### config.mk
export PLATFORM = ihp-sg13g2
export DESIGN_NAME = mdu_unit
export DESIGN_NICKNAME = d
export VERILOG_FILES = /design/src/rtl/mdu_unit.sv
export SDC_FILE = /design/constraint.sdc
export NUM_CORES = 1
export LEC_CHECK = 0
export ABC_AREA = 1
export BUFFER_PORTS_ARGS = -buffer_cell sg13g2_buf_1
export CAP_MARGIN = 15
export CORE_UTILIZATION = 62
export CTS_CLUSTER_SIZE = 7
export DETAILED_ROUTE_END_ITERATION = 10
export PLACE_DENSITY = 0.83
export SYNTH_ARGS = -nofsm -noshare
export SYNTH_HDL_FRONTEND = slang
export SYNTH_SLANG_ARGS = --single-unit
### constraint.sdc
create_clock -name clk -period 6.9 [get_ports clk]
set_input_delay 2.07 -clock clk [delete_from_list [all_inputs] [get_ports clk]]
set_output_delay 2.07 -clock clk [all_outputs]
set_load 0.1 [all_outputs]
### src/rtl/mdu_unit.sv
// mdu_unit: iterative multiply/divide unit with architectural HI/LO.
// Shift-add multiply and restoring divide, one step per cycle, followed by a
// one-cycle sign fixup. Raises a stall request while busy if the pipeline
// wants HI/LO or presents another MDU op.
module mdu_unit #(
  parameter int WIDTH = 32,
  parameter int CNT_W = 5
) (
  input  logic             clk,
  input  logic             rst,
  input  logic             start,
  input  logic [2:0]       op,
  input  logic [WIDTH-1:0] srcA,
  input  logic [WIDTH-1:0] srcB,
  input  logic             mf_read,
  input  logic             kill,
  output logic [WIDTH-1:0] hi,
  output logic [WIDTH-1:0] lo,
  output logic             busy,
  output logic             stall_mdu,
  output logic             div_zero
);

  typedef enum logic [1:0] {IDLE, MUL, DIV, FIXUP} state_t;

  localparam logic [CNT_W-1:0]   CNT_LAST = CNT_W'(WIDTH - 1);
  localparam logic [WIDTH-1:0]   ONE_W    = WIDTH'(1);
  localparam logic [2*WIDTH-1:0] ONE_2W   = (2*WIDTH)'(1);

  state_t             state_q;
  logic [CNT_W-1:0]   cnt_q;
  logic [WIDTH-1:0]   hi_q, lo_q;

  // Datapath state: {rem, quotient/dividend} for divide, {partial, multiplier} for multiply.
  logic [2*WIDTH-1:0] acc_q;
  logic [WIDTH-1:0]   opnd_q;     // multiplicand (MUL) or divisor (DIV), magnitude
  logic [WIDTH-1:0]   a_raw_q;    // untouched dividend for the divide-by-zero result
  logic               is_div_q, neg_q, rneg_q;

  logic               sgn_op, accept, is_mul_op, is_div_op;
  logic [WIDTH:0]     mul_sum, div_rs, div_diff;
  logic [2*WIDTH-1:0] mul_step, div_step, prod_fix;

  function automatic logic [WIDTH-1:0] cneg(input logic [WIDTH-1:0] v, input logic n);
    return n ? (~v + ONE_W) : v;
  endfunction

  function automatic logic [WIDTH-1:0] mag(input logic [WIDTH-1:0] v, input logic s);
    return cneg(v, s & v[WIDTH-1]);
  endfunction

  // Decode and one-iteration datapath for both algorithms.
  always_comb begin
    sgn_op    = ~op[0];
    accept    = (state_q == IDLE) && start && !kill;
    is_mul_op = (op == 3'd0) || (op == 3'd1);
    is_div_op = (op == 3'd2) || (op == 3'd3);
    mul_sum   = {1'b0, acc_q[2*WIDTH-1:WIDTH]} + (acc_q[0] ? {1'b0, opnd_q} : '0);
    mul_step  = {mul_sum, acc_q[WIDTH-1:1]};
    div_rs    = {acc_q[2*WIDTH-1:WIDTH], acc_q[WIDTH-1]};
    div_diff  = div_rs - {1'b0, opnd_q};
    div_step  = div_diff[WIDTH] ? {div_rs[WIDTH-1:0], acc_q[WIDTH-2:0], 1'b0}
                                : {div_diff[WIDTH-1:0], acc_q[WIDTH-2:0], 1'b1};
    prod_fix  = neg_q ? (~acc_q + ONE_2W) : acc_q;
  end

  // Control FSM plus HI/LO architectural registers.
  always_ff @(posedge clk or posedge rst) begin
    if (rst) begin
      state_q <= IDLE;
      cnt_q   <= '0;
      hi_q    <= '0;
      lo_q    <= '0;
    end else if (kill) begin
      state_q <= IDLE;
      cnt_q   <= '0;
    end else begin
      case (state_q)
        IDLE: begin
          cnt_q <= '0;
          if (start) begin
            if (is_mul_op)        state_q <= MUL;
            else if (is_div_op)   state_q <= DIV;
            else if (op == 3'd4)  hi_q    <= srcA;
            else if (op == 3'd5)  lo_q    <= srcA;
          end
        end
        MUL, DIV: begin
          cnt_q <= cnt_q + CNT_W'(1);
          if (cnt_q == CNT_LAST) state_q <= FIXUP;
        end
        FIXUP: begin
          state_q <= IDLE;
          cnt_q   <= '0;
          if (!is_div_q) begin
            {hi_q, lo_q} <= prod_fix;
          end else if (opnd_q == '0) begin
            hi_q <= a_raw_q;
            lo_q <= '1;
          end else begin
            hi_q <= cneg(acc_q[2*WIDTH-1:WIDTH], rneg_q);
            lo_q <= cneg(acc_q[WIDTH-1:0], neg_q);
          end
        end
        default: state_q <= IDLE;
      endcase
    end
  end

  // Operand latch on accept, then one algorithm step per MUL/DIV cycle.
  always_ff @(posedge clk) begin
    if (accept && is_mul_op) begin
      acc_q    <= {{WIDTH{1'b0}}, mag(srcB, sgn_op)};
      opnd_q   <= mag(srcA, sgn_op);
      is_div_q <= 1'b0;
      neg_q    <= sgn_op & (srcA[WIDTH-1] ^ srcB[WIDTH-1]);
      rneg_q   <= 1'b0;
    end else if (accept && is_div_op) begin
      acc_q    <= {{WIDTH{1'b0}}, mag(srcA, sgn_op)};
      opnd_q   <= mag(srcB, sgn_op);
      a_raw_q  <= srcA;
      is_div_q <= 1'b1;
      neg_q    <= sgn_op & (srcA[WIDTH-1] ^ srcB[WIDTH-1]);
      rneg_q   <= sgn_op & srcA[WIDTH-1];
    end else if (state_q == MUL) begin
      acc_q <= mul_step;
    end else if (state_q == DIV) begin
      acc_q <= div_step;
    end
  end

  assign hi        = hi_q;
  assign lo        = lo_q;
  assign busy      = (state_q != IDLE);
  assign stall_mdu = busy && (mf_read || start);
  assign div_zero  = (state_q == FIXUP) && is_div_q && (opnd_q == '0) && !kill;

endmodule

==> results of run 1 <==
[how the worst min path moves through the flow]
stage | startpoint | end | slack [ns] | cells after the start
2_1_floorplan | cnt_q[0] | cnt_q[0] | 0.24 | 1
3_3_place_gp | cnt_q[0] | cnt_q[0] | 0.25 | 1
3_5_place_dp | cnt_q[0] | cnt_q[0] | 0.26 | 1
4_1_cts | cnt_q[0] | cnt_q[0] | 0.26 | 1
5_1_grt | cnt_q[0] | cnt_q[0] | 0.29 | 1
6_report | cnt_q[0] | cnt_q[0] | 0.26 | 1
[worst max-delay path: cells and delay by family]
family,cells,cell delay [ns]
buf+inv,7,0.49
simple gates,24,2.80
compound gates,2,0.28
xor+xnor,1,0.10
[area by class of cell]
cell class / count / area (um^2) / area share
flip-flops and latches: 202 / 9900 / 0.295
clock buffers: 41 / 1660 / 0.0495
inverters: 320 / 1800 / 0.0535
repair buffers: 334 / 2420 / 0.0722
tie cells: 131 / 951 / 0.0283
clock inverters: 1 / 5.44 / 0.000162
multi-input cells: 1851 / 16900 / 0.502
[registers in the layout, summed over array words and instances (netlist names)]
signal and cells:
cnt_q 5, opnd_q 32, a_raw_q 32, is_div_q 1, hi 32, neg_q 1
rneg_q 1, state_q 2, acc_q 64, lo 32
[metal layers]
layer | vias up | wire [um] | GRT usage
Metal5 | - | 161 | 0
Metal1 | 9134 | - | -
Metal4 | 29 | 6760 | 0.0105
Metal2 | 8550 | 35800 | 0.363
Metal3 | 1157 | 34700 | 0.243
[power by group through the flow]
stage | Combinational (mW) | Sequential [mW] | Clock (mW)
2_1_floorplan | 2.65 | 2.99 | 0
3_3_place_gp | 3.68 | 2.69 | 0
3_5_place_dp | 3.79 | 2.71 | 0
4_1_cts | 3.83 | 2.70 | 1.15
5_1_grt | 4.27 | 2.76 | 1.20
6_report | 3.92 | 2.71 | 1.16
[cell families (layout without fill, tap and decap cells)]
kind of cell | count (synthesis) | count (layout) | synth area share
buffers and inverters | 560 | 696 | 0.126
and+or+nand+nor | 1033 | 1033 | 0.277
other | 1 | 131 | 0.000237
DFF | 202 | 202 | 0.323
AOI/OAI and AO/OA | 722 | 722 | 0.228
xor gates and xnor gates | 96 | 96 | 0.0455
[cells in the final DEF, fill, tap and decap left out]
cell,netlist,routed
sg13g2_a21o_1,39,39
sg13g2_a21oi_1,307,307
sg13g2_a21oi_2,1,1
sg13g2_a221oi_1,17,17
sg13g2_a22oi_1,100,100
sg13g2_and2_1,6,6
sg13g2_and3_1,3,3
sg13g2_buf_1,205,334
sg13g2_buf_16,1,32
sg13g2_buf_8,13,9
sg13g2_dfrbpq_1,202,202
sg13g2_inv_1,305,306
sg13g2_inv_2,11,11
sg13g2_inv_4,2,2
sg13g2_inv_8,2,2
sg13g2_nand2_1,403,403
sg13g2_nand2_2,8,8
sg13g2_nand2b_1,56,56
sg13g2_nand2b_2,1,1
sg13g2_nand3_1,188,188
sg13g2_nand3b_1,32,32
sg13g2_nand4_1,4,4
sg13g2_nor2_1,215,215
sg13g2_nor2_2,11,11
sg13g2_nor2b_1,27,27
sg13g2_nor3_1,55,55
sg13g2_nor3_2,6,6
sg13g2_nor4_1,11,11
sg13g2_o21ai_1,258,258
sg13g2_or2_1,7,7
sg13g2_tiehi,1,131
sg13g2_xnor2_1,66,66
sg13g2_xor2_1,30,30
[metrics by stage]
| stage | hold slack, ns | setup WS [ns] | std cells |
|---|---|---|---|
| floorplan | 0.245 | 1.99 | 2744 |
| global placement | 0.255 | 1.44 | 2838 |
| detailed placement | 0.257 | 1.20 | 2838 |
| CTS | 0.265 | 1.40 | 2880 |
| global route | 0.288 | 0.979 | 2880 |
| finish | 0.263 | 1.32 | 2880 |
==> reports/qor.log, run 1 <==
INFO  critical_path  worstPathRequired=7.06ns
INFO  clock_network  worstSkewPairLatency=0.30ns
INFO  synth          synth_sequential_area_ratio=0.323
INFO  pwr            power.share.switching=0.449
INFO  critical_path  startpoint=srcA[0]
INFO  floorplanning  tap_cells=0
INFO  floorplanning  die-area=66200um^2
INFO  sta            finalSetupTns=0ns
INFO  sta            number_of_hold_slack_violations_in_the_final_timing_report=0
INFO  placed_design  gpl.final_weighted_congestion=0.538
INFO  cells_and_area num_antenna_cells=0
INFO  floorplanning  placement_rows=58
INFO  placed_design  hpwl=61800um
INFO  global_route   initial_antenna_violation_count=0
INFO  drt            drt.antenna.violating_nets=0
INFO  cells_and_area layout-area-overhead-vs-synth=9.73%
INFO  floorplanning  fp.dieH=257um
INFO  global_route   gr-usage-all-layers=0.151
INFO  sta            final-setup-viol-count=0
INFO  floorplanning  io_pins=139
INFO  critical_path  worst_r2r_path_depth=35
INFO  critical_path  endpoint=acc_q[30]
INFO  sta            maxSlewViolCount=0
INFO  pwr            power-per-cell-area=232nW/um^2
INFO  pwr            power_switching=3.50mW
INFO  pwr            p_clk_frac=0.149
INFO  clock_network  worst_setup_hold_path_clk_slew=0.02ns
INFO  clock_network  cts_made_buffers=38
INFO  job            max_cap_viol_count=0
INFO  drt            vias=18900
INFO  synth          yosysTopAreaCellShare=0.323
INFO  floorplanning  core-area=48600um^2
INFO  synth          post_synthesis_cells=2614
INFO  critical_path  worstSetupEndpointType=flip-flop
INFO  drt            drc_errors=0
INFO  hold_path      kind_of_path_behind_the_tightest_hold_check=flip-flop to flip-flop
INFO  drt            initialDrtViolationCount=1756
INFO  pwr            power.sequential.fraction=0.348
INFO  clock_network  cts_post_setup_buffers_inserted=0
INFO  clock_network  postCtsHoldBufs=0
INFO  run_status     status=completed
INFO  synth          average_size_of_a_mapped_cell=11.7um^2
INFO  sta            max_freq=0.179GHz
INFO  sta            grt_setup_unrepaired=false
INFO  critical_path  rr_endpoint=hi[29]
INFO  clock_network  cts_resized=0
INFO  critical_path  timing.critical_path.from_type=input port
INFO  critical_path  critical-path-slowest-cell=sg13g2_a221oi_1
INFO  drt            drt_pass1_iterations=5
INFO  clock_network  cts_tree=done
INFO  placed_design  post_dp_cell_area=31900um^2
INFO  global_route   grt_overflow_total=0
INFO  pwr            power.leakage=1110nW
INFO  synth          synth-seq-cells=202
INFO  clock_network  cts.sink_count=202
INFO  cells_and_area nFillCells=2510
INFO  synth          synth-main-ff-cell=sg13g2_dfrbpq_1
INFO  floorplanning  die_width=257um
INFO  synth          synth.area.top_cells=sg13g2_dfrbpq_1 32%, sg13g2_nand2_1 9.6%, sg13g2_a21oi_1 9.1%
INFO  sta            worst_slew_margin_rel=0.826
INFO  clock_network  cts.root.buffer_cell=sg13g2_buf_8
INFO  drt            wire_per_inst=26.9um
INFO  critical_path  r2r_start=acc_q[0]
INFO  cells_and_area design.final.nets=2950
INFO  floorplanning  start_util=0.630
INFO  critical_path  crit_path_max_fanout=7
INFO  placed_design  buffer_ports.inserted=138
INFO  drt            routed_vias_inst=6.55
INFO  critical_path  timing.reg2reg.setup_slack=2.62ns
INFO  synth          synth_top_cells_by_count=403 x sg13g2_nand2_1, 307 x sg13g2_a21oi_1, 305 x sg13g2_inv_1
INFO  drt            finalWirelength=77500um
INFO  clock_network  max-clock-path-buffers=3
INFO  synth          netlist-cell-type-count=35
INFO  sta            final_min_period_over_clock_period=0.809
INFO  synth          mapped_cell_area=30600um^2
INFO  sta            fin_skew=0.00654ns
INFO  global_route   grt_first_pass_wirelength=119000um
INFO  global_route   via_count_of_the_first_global_routing_pass=17700
INFO  synth          netlist.top_cell.by_area=sg13g2_dfrbpq_1
INFO  sta            drv_fanout=0
INFO  pwr            power.combinational.fraction=0.503
INFO  clock_network  clock_tree.htree_level_count=3
INFO  cells_and_area final_util=0.691
INFO  cells_and_area finalInstanceArea=33600um^2
INFO  pwr            peakVddDrop=5.56mV
INFO  critical_path  setup.worst_path.class=input port to flip-flop
INFO  critical_path  critPathMaxStageDelay=0.20ns
INFO  critical_path  worst-endpoint-arrival=5.74ns
INFO  sta            final_period_minus_worst_setup_slack=5.58ns
INFO  global_route   grt_max_degree=9
INFO  pwr            p_total=7.79mW
INFO  pwr            internal_power=4.29mW
INFO  synth          synth.most_common_cell=sg13g2_nand2_1
INFO  sta            tightest_slew=0.437ns
INFO  cells_and_area drive_above_1_share=0.0288
INFO  synth          yosysWarnings=1
INFO  critical_path  timing.critical_path.mode_cell=sg13g2_nor2_1
(Power assumes the default switching activity.)
==> run 2, diff against run 1 <==
--- a/config.mk
+++ b/config.mk
@@ -8,10 +8,10 @@
 export ABC_AREA = 1
 export BUFFER_PORTS_ARGS = -buffer_cell sg13g2_buf_1
 export CAP_MARGIN = 15
-export CORE_UTILIZATION = 62
+export CORE_UTILIZATION = 56
 export CTS_CLUSTER_SIZE = 7
 export DETAILED_ROUTE_END_ITERATION = 10
-export PLACE_DENSITY = 0.83
+export PLACE_DENSITY = 0.79
 export SYNTH_ARGS = -nofsm -noshare
 export SYNTH_HDL_FRONTEND = slang
 export SYNTH_SLANG_ARGS = --single-unit
==> constraint.sdc (replaced) <==
create_clock -name clk -period 4.6 [get_ports clk]
set_input_delay 1.38 -clock clk [delete_from_list [all_inputs] [get_ports clk]]
set_output_delay 1.38 -clock clk [all_outputs]
set_load 0.1 [all_outputs]
==> reports/qor.log, run 2 (synthesis gave the netlist of run 1 again) <==
INFO  hold_path      kind_of_path_behind_the_tightest_hold_check=flip-flop to flip-flop
INFO  placed_design  gpl.final_weighted_congestion=0.519 [-3.6%]
INFO  placed_design  post_dp_cell_area=32100um^2 [+0.69%]
INFO  placed_design  dp_cells=2868 [+1.1%]
INFO  cells_and_area most-common-layout-cells=402 x sg13g2_nand2_1, 368 x sg13g2_buf_1, 307 x sg13g2_a21oi_1, 306 x sg13g2_inv_1, 258 x sg13g2_o21ai_1
INFO  cells_and_area num_antenna_cells=0 [unchanged]
INFO  floorplanning  tap_cells=0 [unchanged]
INFO  drt            drt.antenna.violating_nets=0 [unchanged]
INFO  global_route   grt_first_pass_wirelength=120000um [+0.63%]
INFO  clock_network  cts.root.buffer_cell=sg13g2_buf_8
INFO  sta            worst_slew_margin_rel=0.825 [-0.000971]
INFO  clock_network  cts_made_buffers=38 [unchanged]
INFO  pwr            peakVddDrop=8.78mV [+58%]
INFO  drt            drc_errors=0 [unchanged]
INFO  clock_network  clock_tree.htree_level_count=3 [unchanged]
INFO  clock_network  cts.sink_count=202 [unchanged]
INFO  drt            wl_metal3=35300um [+1.8%]
INFO  sta            finalSetupTns=0ns [unchanged]
INFO  sta            number_of_hold_slack_violations_in_the_final_timing_report=0 [unchanged]
INFO  drt            routed-wl-metal4=6520um [-3.6%]
INFO  critical_path  critical-path-slowest-cell=sg13g2_nand3_1
INFO  drt            initialDrtViolationCount=1644 [-6.4%]
INFO  placed_design  buffer_ports.inserted=138 [unchanged]
INFO  global_route   via_count_of_the_first_global_routing_pass=17800 [+0.92%]
INFO  drt            highest_layer=Metal5
INFO  clock_network  worst_setup_hold_path_clk_slew=0.03ns [about the same]
INFO  drt            finalWirelength=78100um [+0.77%]
INFO  critical_path  worst-endpoint-arrival=4.56ns [-1.18 ns]
INFO  floorplanning  fp.dieH=269um [+4.5%]
INFO  cells_and_area mostFrequentLayoutCell=sg13g2_nand2_1
INFO  clock_network  postCtsHoldBufs=0 [unchanged]
INFO  drt            drt_pass1_iterations=5 [unchanged]
INFO  sta            finalHoldWorstSlack=0.266ns [+0.00329 ns]
INFO  floorplanning  start_util=0.569 [-0.0605]
INFO  critical_path  critical_path_buf_inv_count=10 [+3]
INFO  drt            vias=18700 [-0.80%]
INFO  clock_network  max-clock-path-buffers=3 [unchanged]
INFO  critical_path  worstPathRequired=4.76ns [-2.30 ns]
INFO  cells_and_area largest-register=acc_q
INFO  run_status     status=completed
INFO  cells_and_area layout-area-overhead-vs-synth=10.8%
INFO  cells_and_area design.final.nets=2986 [+1.2%]
INFO  cells_and_area nFillCells=2956 [+18%]
INFO  sta            maxSlewViolCount=0 [unchanged]
INFO  placed_design  hpwl=63000um [+1.9%]
INFO  sta            fin_skew=0.0114ns [+0.00483 ns]
INFO  critical_path  critPathTopFamily=simple AND/OR/NAND/NOR gates
INFO  floorplanning  die-area=72300um^2 [+9.2%]
INFO  critical_path  setup.worst_path.class=input port to flip-flop
INFO  job            max_cap_viol_count=0 [unchanged]
INFO  sta            drv_fanout=0 [unchanged]
INFO  drt            metal2_length=36000um [+0.59%]
INFO  critical_path  crit_path_max_fanout=3 [-4]
INFO  global_route   grt_max_degree=9 [unchanged]
INFO  critical_path  timing.reg2reg.setup_slack=0.39ns [-2.23 ns]
INFO  drt            wire_per_inst=26.8um [-0.48%]
INFO  sta            tightest_slew=0.439ns [+0.00243 ns]
INFO  global_route   grt_overflow_total=0 [unchanged]
INFO  pwr            power-per-cell-area=345nW/um^2 [+49%]
INFO  cells_and_area largest_reg_flops=64 [unchanged]
INFO  sta            final_min_period_over_clock_period=0.957
INFO  sta            final_period_minus_worst_setup_slack=4.40ns
INFO  clock_network  worstSkewPairLatency=0.30ns [about the same]
INFO  cells_and_area post_layout_nonfiller_instances=2916 [+1.3%]
INFO  critical_path  timing.critical_path.from_type=input port
INFO  cells_and_area finalInstanceArea=33900um^2 [+0.98%]
INFO  drt            routed_vias_inst=6.42 [-2.0%]
INFO  clock_network  cts_tree=done
INFO  sta            final-setup-viol-count=0 [unchanged]
INFO  pwr            power.leakage=1390nW [+26%]
INFO  sta            max_freq=0.227GHz
INFO  floorplanning  io_pins=139 [unchanged]
INFO  floorplanning  placement_rows=61 [+5.2%]
INFO  global_route   initial_antenna_violation_count=0 [unchanged]
INFO  critical_path  worstSetupEndpointType=flip-flop
INFO  cells_and_area drive_above_1_share=0.0340 [+0.00513]
INFO  global_route   gr-usage-all-layers=0.139 [-0.0125]
INFO  floorplanning  die_width=269um [+4.5%]
INFO  floorplanning  core-area=53800um^2 [+11%]
INFO  critical_path  timing.critical_path.mode_cell=sg13g2_inv_1
INFO  critical_path  critPathMaxStageDelay=0.15ns [-0.05 ns]
## run 2: path summary, 6_finish.rpt
check                            endpoint  cells past startpoint      start
min in group asynchronous          lo[21]                      2        rst
worst max-delay path            acc_q[31]                     38    srcB[0]
max in group asynchronous           hi[9]                      5        rst
worst min register to register   cnt_q[0]                      1   cnt_q[0]
worst min-delay path             cnt_q[0]                      1   cnt_q[0]
worst max register to register  acc_q[32]                     45  acc_q[32]
## run 2: worst reg2reg max path, delay by kind of cell, from the launching register on
family | cells | stage delay [ns]
compound gates | 4 | 0.43
simple gates | 36 | 2.54
flops | 1 | 0.27
buf+inv | 5 | 0.85
## run 2: through the flow
stage | setup WS (ns) | util | power (mW)
global route | -0.0660 | 0.631 | 12.4
detailed placement | -0.227 | 0.598 | 9.79
global placement | -0.0502 | 0.598 | 9.61
finish | 0.199 | 0.631 | 11.7
CTS | 0.0823 | 0.629 | 11.6
floorplan | 0.384 | - | 8.46
## run 2: layout make-up
cell class,instances,area (um^2),share of cell area
multi-input cells,1851,16900,0.499
flip-flops and latches,202,9900,0.292
inverters,320,1800,0.0530
repair buffers,370,2690,0.0793
clock buffers,41,1660,0.0491
clock inverters,1,5.44,0.000160
tie cells,131,951,0.0280
## run 2: power breakdown
group          switching, mW  internal [mW]
Clock                  0.592           1.15
Combinational           4.11           1.78
Sequential             0.542           3.51
Total                   5.24           6.44
## run 2: routing by layer
metal,track usage,vias up
Metal2,0.335,8502
Metal4,0.00690,25
Metal3,0.224,971
Metal5,0,-
Metal1,-,9221
## run 2: what timing repair did
| action | 4_1_cts | 5_1_grt |
|---|---|---|
| resized for setup | 0 | 14 |
| endpoints found under the setup margin | 0 | 9 |
| setup buffers | 0 | 6 |
==> run 3, diff against run 2 <==
--- a/config.mk
+++ b/config.mk
@@ -12,6 +12,7 @@
 export CTS_CLUSTER_SIZE = 7
 export DETAILED_ROUTE_END_ITERATION = 10
 export PLACE_DENSITY = 0.79
+export REMOVE_ABC_BUFFERS = 1
 export SYNTH_ARGS = -nofsm -noshare
 export SYNTH_HDL_FRONTEND = slang
 export SYNTH_SLANG_ARGS = --single-unit
==> reports/qor.log, run 3 (synthesis gave the netlist of run 1 again) <==
INFO  cells_and_area drive_above_1_share=0.0370 [+0.00301]
INFO  cells_and_area num_antenna_cells=0 [unchanged]
INFO  global_route   gr-usage-all-layers=0.140 [+0.00130]
INFO  clock_network  cts.sink_count=202 [unchanged]
INFO  run_status     status=completed
INFO  sta            number_of_hold_slack_violations_in_the_final_timing_report=0 [unchanged]
INFO  sta            fin_skew=0.0115ns [+0.000122 ns]
INFO  placed_design  dp_cells=2864 [-0.14%]
INFO  sta            max_freq=0.230GHz [+1.0%]
INFO  global_route   grt_max_degree=9 [unchanged]
INFO  drt            drt_pass1_iterations=5 [unchanged]
INFO  critical_path  worst_r2r_path_depth=37 [-18%]
INFO  cells_and_area final_util=0.632 [+0.00148]
INFO  cells_and_area design.final.nets=2992 [+0.20%]
INFO  hold_path      kind_of_path_behind_the_tightest_hold_check=flip-flop to flip-flop
INFO  clock_network  worstSkewPairLatency=0.30ns [about the same]
INFO  critical_path  crit_path_max_fanout=3 [unchanged]
INFO  sta            drv_fanout=0 [unchanged]
INFO  drt            drc_errors=0 [unchanged]
INFO  cells_and_area most-common-layout-cells=402 x sg13g2_nand2_1, 370 x sg13g2_buf_1, 307 x sg13g2_a21oi_1, 304 x sg13g2_inv_1, 258 x sg13g2_o21ai_1
INFO  sta            fin_ws=0.244ns [+0.0454 ns]
INFO  sta            finalSetupTns=0ns [unchanged]
INFO  placed_design  gpl.final_weighted_congestion=0.579 [+12%]
INFO  clock_network  clock_tree.htree_level_count=3 [unchanged]
INFO  critical_path  worst-endpoint-arrival=4.53ns [-0.03 ns]
INFO  critical_path  timing.critical_path.from_type=input port
INFO  pwr            peakVddDrop=10.6mV [+20%]
INFO  drt            initialDrtViolationCount=1795 [+9.2%]
INFO  drt            finalWirelength=79400um [+1.8%]
INFO  pwr            power-per-cell-area=346nW/um^2 [+0.35%]
INFO  cells_and_area mostFrequentLayoutCell=sg13g2_nand2_1
INFO  cells_and_area nFillCells=2960 [+0.14%]
INFO  floorplanning  io_pins=139 [unchanged]
INFO  floorplanning  die-area=72300um^2 [unchanged]
INFO  job            max_cap_viol_count=0 [unchanged]
INFO  floorplanning  start_util=0.569 [unchanged]
INFO  pwr            power.leakage=1390nW [-0.27%]
INFO  drt            wire_per_inst=27.2um [+1.6%]
INFO  drt            vias=19000 [+1.6%]
INFO  clock_network  cts_tree=done
INFO  hold_path      min_path_cells=1 [unchanged]
INFO  critical_path  worstPathRequired=4.77ns [about the same]
INFO  placed_design  place_ws=-0.144ns [+0.0829 ns]
INFO  floorplanning  die_width=269um [unchanged]
INFO  sta            tightest_slew=0.452ns [+0.0129 ns]
INFO  cells_and_area post_layout_nonfiller_instances=2922 [+0.21%]
INFO  clock_network  worst_setup_hold_path_clk_slew=0.02ns [about the same]
INFO  drt            drt.antenna.violating_nets=0 [unchanged]
INFO  sta            finalHoldWorstSlack=0.266ns [-0.000232 ns]
INFO  sta            grt_setup_unrepaired=true
INFO  clock_network  max-clock-path-buffers=3 [unchanged]
INFO  clock_network  postCtsHoldBufs=0 [unchanged]
INFO  clock_network  cts_made_buffers=38 [unchanged]
INFO  global_route   initial_antenna_violation_count=0 [unchanged]
INFO  placed_design  hpwl=63600um [+0.88%]
INFO  pwr            p_total=11.8mW [+0.59%]
INFO  critical_path  timing.reg2reg.setup_slack=0.30ns [-0.09 ns]
INFO  sta            final-setup-viol-count=0 [unchanged]
INFO  critical_path  worstSetupEndpointType=flip-flop
INFO  floorplanning  placement_rows=61 [unchanged]
INFO  sta            final_min_period_over_clock_period=0.947 [-0.00987]
INFO  global_route   grt_first_pass_wirelength=121000um [+0.66%]
INFO  sta            maxSlewViolCount=0 [unchanged]
INFO  clock_network  cts.root.buffer_cell=sg13g2_buf_8
INFO  cells_and_area layout-area-overhead-vs-synth=11.1%
INFO  cells_and_area finalInstanceArea=34000um^2 [+0.24%]
INFO  drt            routed_vias_inst=6.51 [+1.4%]
INFO  global_route   via_count_of_the_first_global_routing_pass=17700 [-0.86%]
INFO  critical_path  critical-path-slowest-cell=sg13g2_or2_1
INFO  sta            worst_slew_margin_rel=0.820 [-0.00514]
INFO  placed_design  post_dp_cell_area=32100um^2 [about the same]
INFO  floorplanning  tap_cells=0 [unchanged]
INFO  critical_path  critPathMaxStageDelay=0.15ns [about the same]
INFO  global_route   grt_overflow_total=0 [unchanged]
INFO  cells_and_area largest-register=acc_q
INFO  critical_path  setup.worst_path.class=input port to flip-flop
INFO  placed_design  buffer_ports.inserted=138 [unchanged]
INFO  cells_and_area largest_reg_flops=64 [unchanged]
INFO  sta            final_period_minus_worst_setup_slack=4.36ns [-0.0454 ns]
INFO  floorplanning  core-area=53800um^2 [unchanged]
INFO  floorplanning  fp.dieH=269um [unchanged]
[run 3: cell count changes in the layout (fill, tap and decap cells not counted)]
cell,before,now
sg13g2_nor2_1,206,203
sg13g2_buf_8,9,10
sg13g2_buf_2,2,5
sg13g2_nor2_2,20,23
sg13g2_inv_1,306,304
sg13g2_buf_1,368,370
sg13g2_inv_2,11,13
[run 3: area by class of cell]
class	count	area, um^2	share of cell area
Multi-Input combinational cell	1851	16900	0.498
Clock inverter	1	5.44	0.000160
Inverter	320	1800	0.0530
Timing Repair Buffer	376	2750	0.0810
Sequential cell	202	9900	0.291
Tie cell	131	951	0.0280
Clock buffer	41	1660	0.0489
[run 3: what timing repair did]
action	in CTS	in global routing
setup buffers	0	16
endpoints found under the setup margin	0	27
gates resized for setup	0	21
[run 3: final timing paths]
| kind | from | end |
|---|---|---|
| max | srcB[0] | acc_q[30] |
| max reg2reg | acc_q[0] | hi[4] |
| max in group asynchronous | rst | lo[23] |
| min in group asynchronous | rst | lo[18] |
| min | cnt_q[0] | cnt_q[0] |
| min reg2reg | cnt_q[0] | cnt_q[0] |
[run 3: worst max-delay path, delay by kind of cell]
family | cells | cell delay, ns
AOI/OAI and AO/OA | 2 | 0.21
and+or+nand+nor | 25 | 2.39
xor gates and xnor gates | 1 | 0.10
buffers and inverters | 10 | 0.49
[run 3: report_power, final]
part	total [mW]	internal [mW]	switching (mW)
clock	1.75	1.15	0.593
combinational	5.95	1.81	4.14
sequential	4.06	3.51	0.555
total	11.8	6.47	5.29
[run 3: routing by layer]
layer / vias to the layer above / GRT usage / wire length, um
Metal1: 9202 / - / -
Metal2: 8583 / 0.334 / 36100
Metal3: 1190 / 0.225 / 35500
Metal4: 36 / 0.0106 / 7460
Metal5: - / 0.000857 / 404
